File: config.mk
export PLATFORM = asap7
export DESIGN_NAME = jk_mod_counter
export DESIGN_NICKNAME = d
export VERILOG_FILES = /design/src/rtl/jk_mod_counter.sv
export SDC_FILE = /design/constraint.sdc
export NUM_CORES = 1
export LEC_CHECK = 0
export ABC_AREA = 1
export BUFFER_PORTS_ARGS = -buffer_cell BUFx2_ASAP7_75t_R
export CORE_MARGIN = 2
export CORE_UTILIZATION = 35
export CORNER = BC
export DETAILED_ROUTE_END_ITERATION = 10
export PLACE_DENSITY_LB_ADDON = 0.25
export SLEW_MARGIN = 15
export SYNTH_ARGS = -nofsm -noshare
export SYNTH_HDL_FRONTEND = slang
export SYNTH_SLANG_ARGS = --single-unit
File: constraint.sdc
# times in ps, capacitances in fF
create_clock -name CLK -period 230 [get_ports CLK]
set_input_delay 11.5 -clock CLK [delete_from_list [all_inputs] [get_ports CLK]]
set_output_delay 11.5 -clock CLK [all_outputs]
set_load 1 [all_outputs]
File: src/rtl/jk_mod_counter.sv
// jk_mod_counter: modulo-N up/down counter built from JK stages with J/K steering
//   CLK   rising-edge clock        RESET async active-low clear
//   EN    count enable             UP    1 = up, 0 = down
//   LOAD  sync parallel load       D     load value
//   Q/Qinv count and complement    TC    terminal count (comb)
//   J/K   steering presented to the JK stages (debug)
module jk_mod_counter #(
  parameter int WIDTH   = 4,
  parameter int MODULUS = 10
) (
  input  logic             CLK,
  input  logic             RESET,
  input  logic             EN,
  input  logic             UP,
  input  logic             LOAD,
  input  logic [WIDTH-1:0] D,
  output logic [WIDTH-1:0] Q,
  output logic [WIDTH-1:0] Qinv,
  output logic             TC,
  output logic [WIDTH-1:0] J,
  output logic [WIDTH-1:0] K
);
  localparam logic [WIDTH-1:0] TOP = WIDTH'(MODULUS - 1);
  logic [WIDTH-1:0] q_q, q_d, tgt;
  // Any out-of-range state steers to 0 (up) or N-1 (down), so the count recovers in one edge.
  always_comb begin
    tgt = UP ? ((q_q >= TOP) ? '0 : q_q + 1'b1)
             : ((q_q == '0 || q_q > TOP) ? TOP : q_q - 1'b1);
    J = !RESET ? '0 : LOAD ? D  : EN ? q_q ^ tgt : '0;
    K = !RESET ? '0 : LOAD ? ~D : EN ? q_q ^ tgt : '0;
    TC = RESET & ~LOAD & EN & ((UP & (q_q == TOP)) | (~UP & (q_q == '0)));
  end
  for (genvar i = 0; i < WIDTH; i++) begin : g_stage
    assign q_d[i] = (J[i] & ~q_q[i]) | (~K[i] & q_q[i]);
  end
  always_ff @(posedge CLK or negedge RESET)
    if (!RESET) q_q <= '0;
    else        q_q <= q_d;
  assign Q    = q_q;
  assign Qinv = ~q_q;
endmodule

==> key figures, run 1 <==
Setup path
  – Critical path type: reg2out
  – Worst EP arrival: 206 ps
  – Worst setup EP type: primary output
  – Reg-to-reg endpoint: Q[1]$_DFF_PN0_
  – Worst Reg2Reg Path Length in Cells: 9
  – CP max FO: 5
  – Worst reg2reg setup slack: 37 ps
  – Required time of the critical path: 219 ps
  – Reg2Reg Launch Point: Q[3]$_DFF_PN0_
  – CP startpoint kind: register

CTS
  – Reg clk slew, reported paths: 7 ps
  – CTS Root Cell: BUFx2
  – Clock sinks: 4
  – Clock latency at the later pin of the worst-skew pair: 25 ps
  – CTS tree: built
  – CTS Buf Count: 3
  – Longest Clk Path Bufs: 2
  – H-tree Lvls: 1
  – Cts repair resizes: 0

Pwr
  – Clock power share: 0.064
  – LEAKAGE: 8.48 nW
  – PD cells: 30,900 mW/mm^2
  – VDD IR-drop max: 0.0124 V
  – Net switching power: 0.000217 W
  – Sw Share: 0.490
  – Combinational share of power: 0.814
  – Internal: 0.000226 W
  – Flop pwr share: 0.123

STA
  – Final min period: 218 ps
  – Final worst path period share: 0.948
  – Setup-failing EPs final: 0
  – RSZ-0062 raised after global routing: no
  – Setup TNS: 0 ps
  – Slew margin rel.: 0.801
  – Slew @ Worst Pin: 63.7 ps
  – Fin worst setup slack: 12.1 ps
  – Fin. max-slew vios: 0
  – Highest clock rate: 4590 MHz
  – Clk_skew: 0.739 ps
  – Final hold viol count: 0
  – Fin Hold WS: 16.6 ps

Cells and area
  – Fin area: 14.4 sq um
  – Antenna cells: 0
  – Filler cells: 193
  – Register area: 1.52 sq um
  – Post-layout util: 0.479
  – Nets: 142
  – Share of cells above drive strength 1: 0.481
  – Largest register FFs: 4
  – Multi-input logic area: 7.79 sq um
  – Synth-to-Final Area Change: 29.4%

Synthesis
  – Post-Syn Instances: 97
  – Count leader, synth: AOI21x1
  – FF+latch count, synth: 4
  – Top-area cell type share of the netlist area: 0.136
  – Top post-synthesis cells by area: DFFASRHQNx1 (14%), AOI21x1 (12%), OAI21x1 (8.4%)
  – Async SR Flop Fraction: 1.00
  – Avg Cell Area, Syn: 0.115 sq um
  – Cell taking the most area after synthesis: DFFASRHQNx1
  – Post-synthesis adder-cell area fraction: 0
  – Register area share after synthesis: 0.136
  – Simple-Gate Fraction of Synth Area: 0.413
  – YS warnings: 1
  – Complex-gate fraction of the synthesized area: 0.256
  – Synth unique cells: 26
  – Main combinational cell family by area after synthesis: simple AND/OR/NAND/NOR gates
  – Synthesized area: 11.1 sq um
  – Synth top cells by count: AOI21x1 (11), NAND2x1 (10), NOR2x1 (10)
  – Synth Flop Type: DFFASRHQNx1
  – XOR/XNOR share of the synthesized area: 0.0315

Global route
  – Largest net degree at the start of global routing: 8
  – Total global routing overflow: 0
  – Vias in the first global route: 884
  – First-pass GRT wire length: 419 um
  – All-Layer GR Usage: 0.0353

Floorplanning
  – I/O pin total: 26
  – Row count: 20
  – Chip height: 9.63 um
  – Core area: 30.0 sq um
  – Chip Width: 9.63 um
  – Die area: 92.8 sq um
  – Starting Density: 0.370

Place
  – Port Buf Inserts: 25
  – Hpwl dp: 214 um
  – Post-DP Area: 13.5 sq um
  – Gpl congestion: 0.482
  – Pre-CTS WS: 27.1 ps

Route
  – Via Count: 886
  – ANT nets after route: 0
  – Drt initial violations: 10
  – DRC viols: 0
  – First-pass DRT Iterations: 3
  – Total routed wirelength: 253 um
  – Via/cell ratio: 5.18
  – Routed length per instance: 1.48 um

Run status
  – Outcome: completed

Hold path
  – Worst min path class: in2async

Job
  – Max-cap violations: 0
[worst max-delay path by stage]
stage	from	endpoint	slack (ps)	cells past startpoint
finish	Q[3]$_DFF_PN0_	K[1]	12	9
CTS	Q[2]$_DFF_PN0_	J[1]	0.1	7
detailed placement	Q[1]$_DFF_PN0_	J[2]	27	8
global placement	Q[1]$_DFF_PN0_	J[2]	28	8
global route	Q[3]$_DFF_PN0_	K[1]	3	9
floorplan	Q[0]$_DFF_PN0_	Q[1]$_DFF_PN0_	41	9
[worst max-delay path, stage by stage (launching register included)]
cell and delay [ps]:
DFFASRHQNx1 55, AND2x4 25, INVx2 8, NOR2x2 10, AOI21x1 16, AND2x2 18
OAI21x1 11, NAND2x2 13, NOR2x1 8, BUFx2 15
[logic make-up (layout without fill, tap and decap cells)]
family / count (synthesis) / count (layout)
xor+xnor: 2 / 2
buf+inv: 20 / 51
simple gates: 44 / 44
other cells: 1 / 4
compound gates: 26 / 26
flops: 4 / 4
[metrics by stage]
stage               std cells  power [W]
floorplan                 100   0.000360
global placement          162   0.000386
detailed placement        162   0.000389
CTS                       168   0.000427
global route              171   0.000465
finish                    171   0.000444
[layer usage]
metal  wire [um]  track usage
M7             0            0
M6             0            0
M4            24       0.0107
M3           116       0.0676
M2            90       0.0744
M5            21       0.0199
[power by group through the flow]
| stage | Clock, W | Sequential, W | Combinational [W] |
|---|---|---|---|
| CTS | 0.0000287 | 0.0000699 | 0.000329 |
| detailed placement | 0 | 0.0000804 | 0.000308 |
| global route | 0.0000305 | 0.0000551 | 0.000380 |
| finish | 0.0000282 | 0.0000544 | 0.000361 |
| floorplan | 0 | 0.0000578 | 0.000302 |
| global placement | 0 | 0.0000801 | 0.000306 |
[cell usage in the layout (no fill, tap or decap), drive strengths merged, types with 4 or more instances in the layout]
cell	synthesis	final
AND2	10	10
AO21	6	6
AOI21	11	11
BUF	7	38
DFFASRHQN	4	4
INV	13	13
NAND2	14	14
NOR2	13	13
OAI21	8	8
TIEHI	1	4
[timing repair]
action	CTS	global route
setup buffers	1	3
setup endpoints to repair	2	5
hold buffers	2	0
endpoints found under the hold margin	4	0
cloned	0	0
[layout make-up]
class,instances,share of cell area
sequential,4,0.105
tie,4,0.0122
multi-input combinational,72,0.542
inverter,13,0.0467
timing repair buffer,35,0.198
clock buffer,3,0.0152
tap,40,0.0811
(Power assumes the default switching activity.)
==> inputs of run 2 (changes only) <==
--- a/config.mk
+++ b/config.mk
@@ -8,8 +8,9 @@
 export ABC_AREA = 1
 export BUFFER_PORTS_ARGS = -buffer_cell BUFx2_ASAP7_75t_R
 export CORE_MARGIN = 2
-export CORE_UTILIZATION = 35
+export CORE_UTILIZATION = 54
 export CORNER = BC
+export CTS_BUF_LIST = BUFx8_ASAP7_75t_R
 export DETAILED_ROUTE_END_ITERATION = 10
 export PLACE_DENSITY_LB_ADDON = 0.25
 export SLEW_MARGIN = 15
==> key figures, run 2 (synthesis gave the netlist of run 1 again) <==
Run status
  – Outcome: completed

CTS
  – Reg clk slew, reported paths: 7 ps
  – Cts repair resizes: 0
  – Clock sinks: 4
  – CTS Buf Count: 3
  – CTS tree: built
  – Clock latency at the later pin of the worst-skew pair: 31 ps
  – Longest Clk Path Bufs: 2
  – CTS Root Cell: BUFx8
  – H-tree Lvls: 1

Setup path
  – Most frequent CP cell: AND2x2
  – Worst setup EP type: primary output
  – Required time of the critical path: 219 ps
  – Crit-path cells: BUFx6f, NAND2x2, XOR2x1, NOR2x1, AOI21x1, AND2x2, OAI21x1, AND2x2, BUFx2
  – Critical path type: reg2out
  – CP startpoint kind: register
  – Slowest-stage cell, CP: DFFASRHQNx1
  – CP max FO: 6
  – Slowest stage delay, CP: 43 ps
  – Worst EP arrival: 211 ps

Place
  – Gpl congestion: 0.521
  – Port Buf Inserts: 25
  – Hpwl dp: 207 um

STA
  – Slew @ Worst Pin: 60.7 ps
  – Final worst path period share: 0.968
  – Fin. max-slew vios: 0
  – Setup TNS: 0 ps
  – Clk_skew: 0.612 ps
  – RSZ-0062 raised after global routing: no
  – Final min period: 223 ps
  – Slew margin rel.: 0.810
  – Highest clock rate: 4490 MHz
  – Final hold viol count: 0
  – Setup-failing EPs final: 0

Cells and area
  – Synth-to-Final Area Change: 30.6%
  – Antenna cells: 0
  – Nets: 142
  – Share of cells above drive strength 1: 0.481
  – Most frequent cells in the layout: BUFx2 (27), AOI21x1 (11), NOR2x1 (10), NAND2x1 (10)
  – Commonest non-fill, non-tap cell in the layout: BUFx2
  – Largest register FFs: 4
  – Filler cells: 109

Global route
  – First-pass GRT wire length: 410 um
  – Total global routing overflow: 0
  – Vias in the first global route: 889
  – Largest net degree at the start of global routing: 8
  – All-Layer GR Usage: 0.0448

Floorplanning
  – Chip Width: 8.54 um
  – Die area: 72.8 sq um
  – Chip height: 8.54 um
  – Row count: 16
  – Starting Density: 0.574
  – I/O pin total: 26
  – Core area: 19.4 sq um

Route
  – Via Count: 906
  – Wl on M2: 91 um
  – Drt initial violations: 16
  – DRC viols: 0
  – Total routed wirelength: 269 um
  – ANT nets after route: 0
  – M4 routed WL: 29 um
  – Routed length per instance: 1.65 um
  – DR WL M3: 125 um
  – Via/cell ratio: 5.56
  – First-pass DRT Iterations: 2

Pwr
  – PD cells: 34,100 mW/mm^2
  – LEAKAGE: 8.88 nW
  – VDD IR-drop max: 0.0121 V
  – Final Power: 0.000495 W

Job
  – Max-cap violations: 0

Hold path
  – Worst min path class: in2async
[run 2: cell count changes in the layout (fill, tap and decap cells not counted)]
cell,previous run,this run
BUFx6f,3,4
BUFx2,30,27
BUFx3,5,4
BUFx8,0,3
[run 2: path summary, 6_finish.rpt]
check / startpoint / endpoint / slack [ps] / cells past startpoint
worst min-delay path: RESET / Q[0]$_DFF_PN0_ / 12 / 3
worst max-delay path: Q[0]$_DFF_PN0_ / J[2] / 7 / 9
worst min register to register: Q[2]$_DFF_PN0_ / Q[2]$_DFF_PN0_ / 65 / 4
min in group CLK: D[2] / Q[2]$_DFF_PN0_ / 12 / 5
worst max register to register: Q[0]$_DFF_PN0_ / Q[0]$_DFF_PN0_ / 36 / 10
max in group asynchronous: RESET / Q[3]$_DFF_PN0_ / 206 / 3
[run 2: power by group]
part           switching (W)  leakage, nW  internal [W]
combinational       0.000203         7.95      0.000169
sequential        0.00000713        0.464     0.0000434
clock              0.0000144        0.457     0.0000586
total               0.000225         8.88      0.000271
[run 2: cell type report]
class	count	area, sq um	share of cell area
repair buffers	35	2.90	0.200
inverters	13	0.671	0.0462
clock buffers	3	0.525	0.0362
flip-flops and latches	4	1.52	0.105
multi-input cells	72	7.79	0.537
well taps	32	0.933	0.0643
tie cells	4	0.175	0.0121
[run 2: what timing repair did]
action | 4_1_cts | 5_1_grt
hold buffers | 2 | 0
endpoints found under the setup margin | 4 | 4
endpoints found under the hold margin | 4 | 0
setup buffers | 4 | 1
[run 2: per-stage QoR]
stage / hold WS [ps] / instances / util / worst slack [ps] / instance area (sq um)
floorplan: -5.40 / 100 / - / 41.4 / 11.2
global placement: 16.3 / 153 / 0.680 / 27.5 / 13.2
detailed placement: 16.2 / 153 / 0.680 / 24.7 / 13.2
CTS: 11.0 / 162 / 0.742 / 2.23 / 14.4
global route: 13.3 / 163 / 0.749 / 2.24 / 14.5
finish: 11.5 / 163 / 0.749 / 7.38 / 14.5
[run 2: layer usage]
layer,share of wire,global-route usage,up-vias
M1,-,-,363
M3,0.46,0.0899,51
M5,0.082,0.0201,0
M7,0,0,-
M6,0,0,0
M2,0.34,0.0876,475
M4,0.11,0.0204,17
[run 2: critical path, delay by kind of cell (launching register included)]
| family | cells | cell delay, ps |
|---|---|---|
| XOR/XNOR | 1 | 17 |
| buffers and inverters | 2 | 33 |
| flip-flops | 1 | 43 |
| AND/OR/NAND/NOR | 4 | 58 |
| AO/OA/AOI/OAI | 2 | 27 |
==> inputs of run 3 (changes only) <==
--- a/config.mk
+++ b/config.mk
@@ -8,7 +8,7 @@
 export ABC_AREA = 1
 export BUFFER_PORTS_ARGS = -buffer_cell BUFx2_ASAP7_75t_R
 export CORE_MARGIN = 2
-export CORE_UTILIZATION = 54
+export CORE_UTILIZATION = 48
 export CORNER = BC
 export CTS_BUF_LIST = BUFx8_ASAP7_75t_R
 export DETAILED_ROUTE_END_ITERATION = 10
==> constraint.sdc (replaced) <==
# times in ps, capacitances in fF
create_clock -name CLK -period 190 [get_ports CLK]
set_input_delay 9.5 -clock CLK [delete_from_list [all_inputs] [get_ports CLK]]
set_output_delay 9.5 -clock CLK [all_outputs]
set_load 1 [all_outputs]
==> key figures, run 3 (synthesis gave the netlist of run 1 again) <==
Cells and area
  – Cell Count, Final, Fillers Out: 180
  – Fin area: 16.2 sq um
  – Nets: 157
  – Most frequent cells in the layout: BUFx3 (26), BUFx2 (20), AOI21x1 (11), NOR2x1 (9)
  – Synth-to-Final Area Change: 45.9%
  – Antenna cells: 0
  – Largest register FFs: 4
  – Share of cells above drive strength 1: 0.568
  – Post-layout util: 0.743
  – Commonest non-fill, non-tap cell in the layout: BUFx3

Route
  – First-pass DRT Iterations: 3
  – Drt initial violations: 5
  – Total routed wirelength: 262 um
  – Routed length per instance: 1.46 um
  – DRC viols: 0
  – ANT nets after route: 0
  – Via Count: 951
  – Via/cell ratio: 5.28

Place
  – Pre-CTS WS: -0.133 ps
  – Gpl congestion: 0.533
  – Dpl cells: 158
  – Post-DP Area: 13.6 sq um
  – Hpwl dp: 204 um
  – Port Buf Inserts: 25

Hold path
  – Worst min path class: in2async

CTS
  – CTS tree: built
  – Clock sinks: 4
  – Clock latency at the later pin of the worst-skew pair: 30 ps
  – Longest Clk Path Bufs: 2
  – H-tree Lvls: 1
  – CTS Root Cell: BUFx8
  – Reg clk slew, reported paths: 7 ps
  – CTS Buf Count: 3

STA
  – Fin. max-slew vios: 0
  – Setup TNS: -202 ps
  – Slew margin rel.: 0.810
  – Final worst path period share: 1.14
  – Slew @ Worst Pin: 60.9 ps
  – Setup-failing EPs final: 12
  – Final min period: 217 ps
  – RSZ-0062 raised after global routing: yes
  – Fin worst setup slack: -27.0 ps
  – Highest clock rate: 4610 MHz
  – Clk_skew: 0.343 ps
  – Final hold viol count: 0

Global route
  – Top Usage Layer GRT: M3
  – Total global routing overflow: 0
  – All-Layer GR Usage: 0.0416
  – GRT M2 Usage: 0.0773
  – Vias in the first global route: 929
  – First-pass GRT wire length: 423 um
  – Largest net degree at the start of global routing: 8
  – M3 track demand over resource: 0.0878
  – M4 usage: 0.0225

Setup path
  – Worst EP arrival: 207 ps
  – Worst setup EP type: primary output
  – CP max FO: 5
  – CP startpoint kind: register
  – Critical path type: reg2out
  – Required time of the critical path: 181 ps

Pwr
  – VDD IR-drop max: 0.0206 V
  – LEAKAGE: 10.4 nW
  – PD cells: 41,300 mW/mm^2

Floorplanning
  – Chip height: 8.81 um
  – Starting Density: 0.509
  – Core area: 21.8 sq um
  – Chip Width: 8.81 um
  – I/O pin total: 26
  – Row count: 17
  – Die area: 77.6 sq um

Run status
  – Outcome: finished with violations
  – Failing checks: setup timing

Job
  – Max-cap violations: 0
run 3: cell types whose count changed in the layout (fill, tap and decap cells not counted), sizes merged:
cell / before / now
BUF: 38 / 53
run 3: critical path: stages (launching register included):
cell	delay, ps
DFFASRHQNx1	44
BUFx6f	19
NAND2x2	11
XOR2x1	17
NOR2x1	10
AOI21x1	17
AND2x2	18
OAI21x1	8
AND2x2	16
BUFx3	12
run 3: final timing paths:
path | from | end | slack, ps | cells after the start
setup reg to reg | Q[0]$_DFF_PN0_ | Q[0]$_DFF_PN0_ | -13 | 12
hold reg to reg | Q[3]$_DFF_PN0_ | Q[3]$_DFF_PN0_ | 74 | 2
hold / removal | RESET | Q[2]$_DFF_PN0_ | 9 | 3
max in group asynchronous | RESET | Q[0]$_DFF_PN0_ | 167 | 3
setup / recovery | Q[0]$_DFF_PN0_ | J[2] | -27 | 9
min in group CLK | D[0] | Q[0]$_DFF_PN0_ | 9 | 4
run 3: area by class of cell:
class | instances | area [sq um]
Multi-Input combinational cell | 72 | 7.96
Fill cell | 121 | 5.60
Timing Repair Buffer | 50 | 4.32
Sequential cell | 4 | 1.52
Tap cell | 34 | 0.991
Inverter | 13 | 0.729
Clock buffer | 3 | 0.525
Tie cell | 4 | 0.175
run 3: routing by layer:
metal / routed length (um) / part of all wire / vias to the layer above
M6: 0 / 0 / 0
M4: 24 / 0.092 / 16
M1: - / - / 393
M2: 91 / 0.35 / 503
M7: 0 / 0 / -
M3: 134 / 0.51 / 39
M5: 11 / 0.042 / 0
run 3: power breakdown:
part	internal, W	switching, W	total (W)
clock network	0.0000709	0.0000152	0.0000861
registers	0.0000526	0.0000194	0.0000720
logic	0.000258	0.000254	0.000512
run 3: what timing repair did:
item	CTS	global route
cloned	1	0
gates resized for setup	15	4
pin swaps	19	9
setup buffers	14	3
hold buffers	2	0
hold endpoints to repair	4	0
endpoints found under the setup margin	8	13
run 3: through the flow:
step | total power [W] | hold WS (ps)
2_1_floorplan | 0.000436 | -7.40
3_3_place_gp | 0.000484 | 14.2
3_5_place_dp | 0.000488 | 14.2
4_1_cts | 0.000658 | 9.34
5_1_grt | 0.000692 | 10.3
6_report | 0.000670 | 9.09
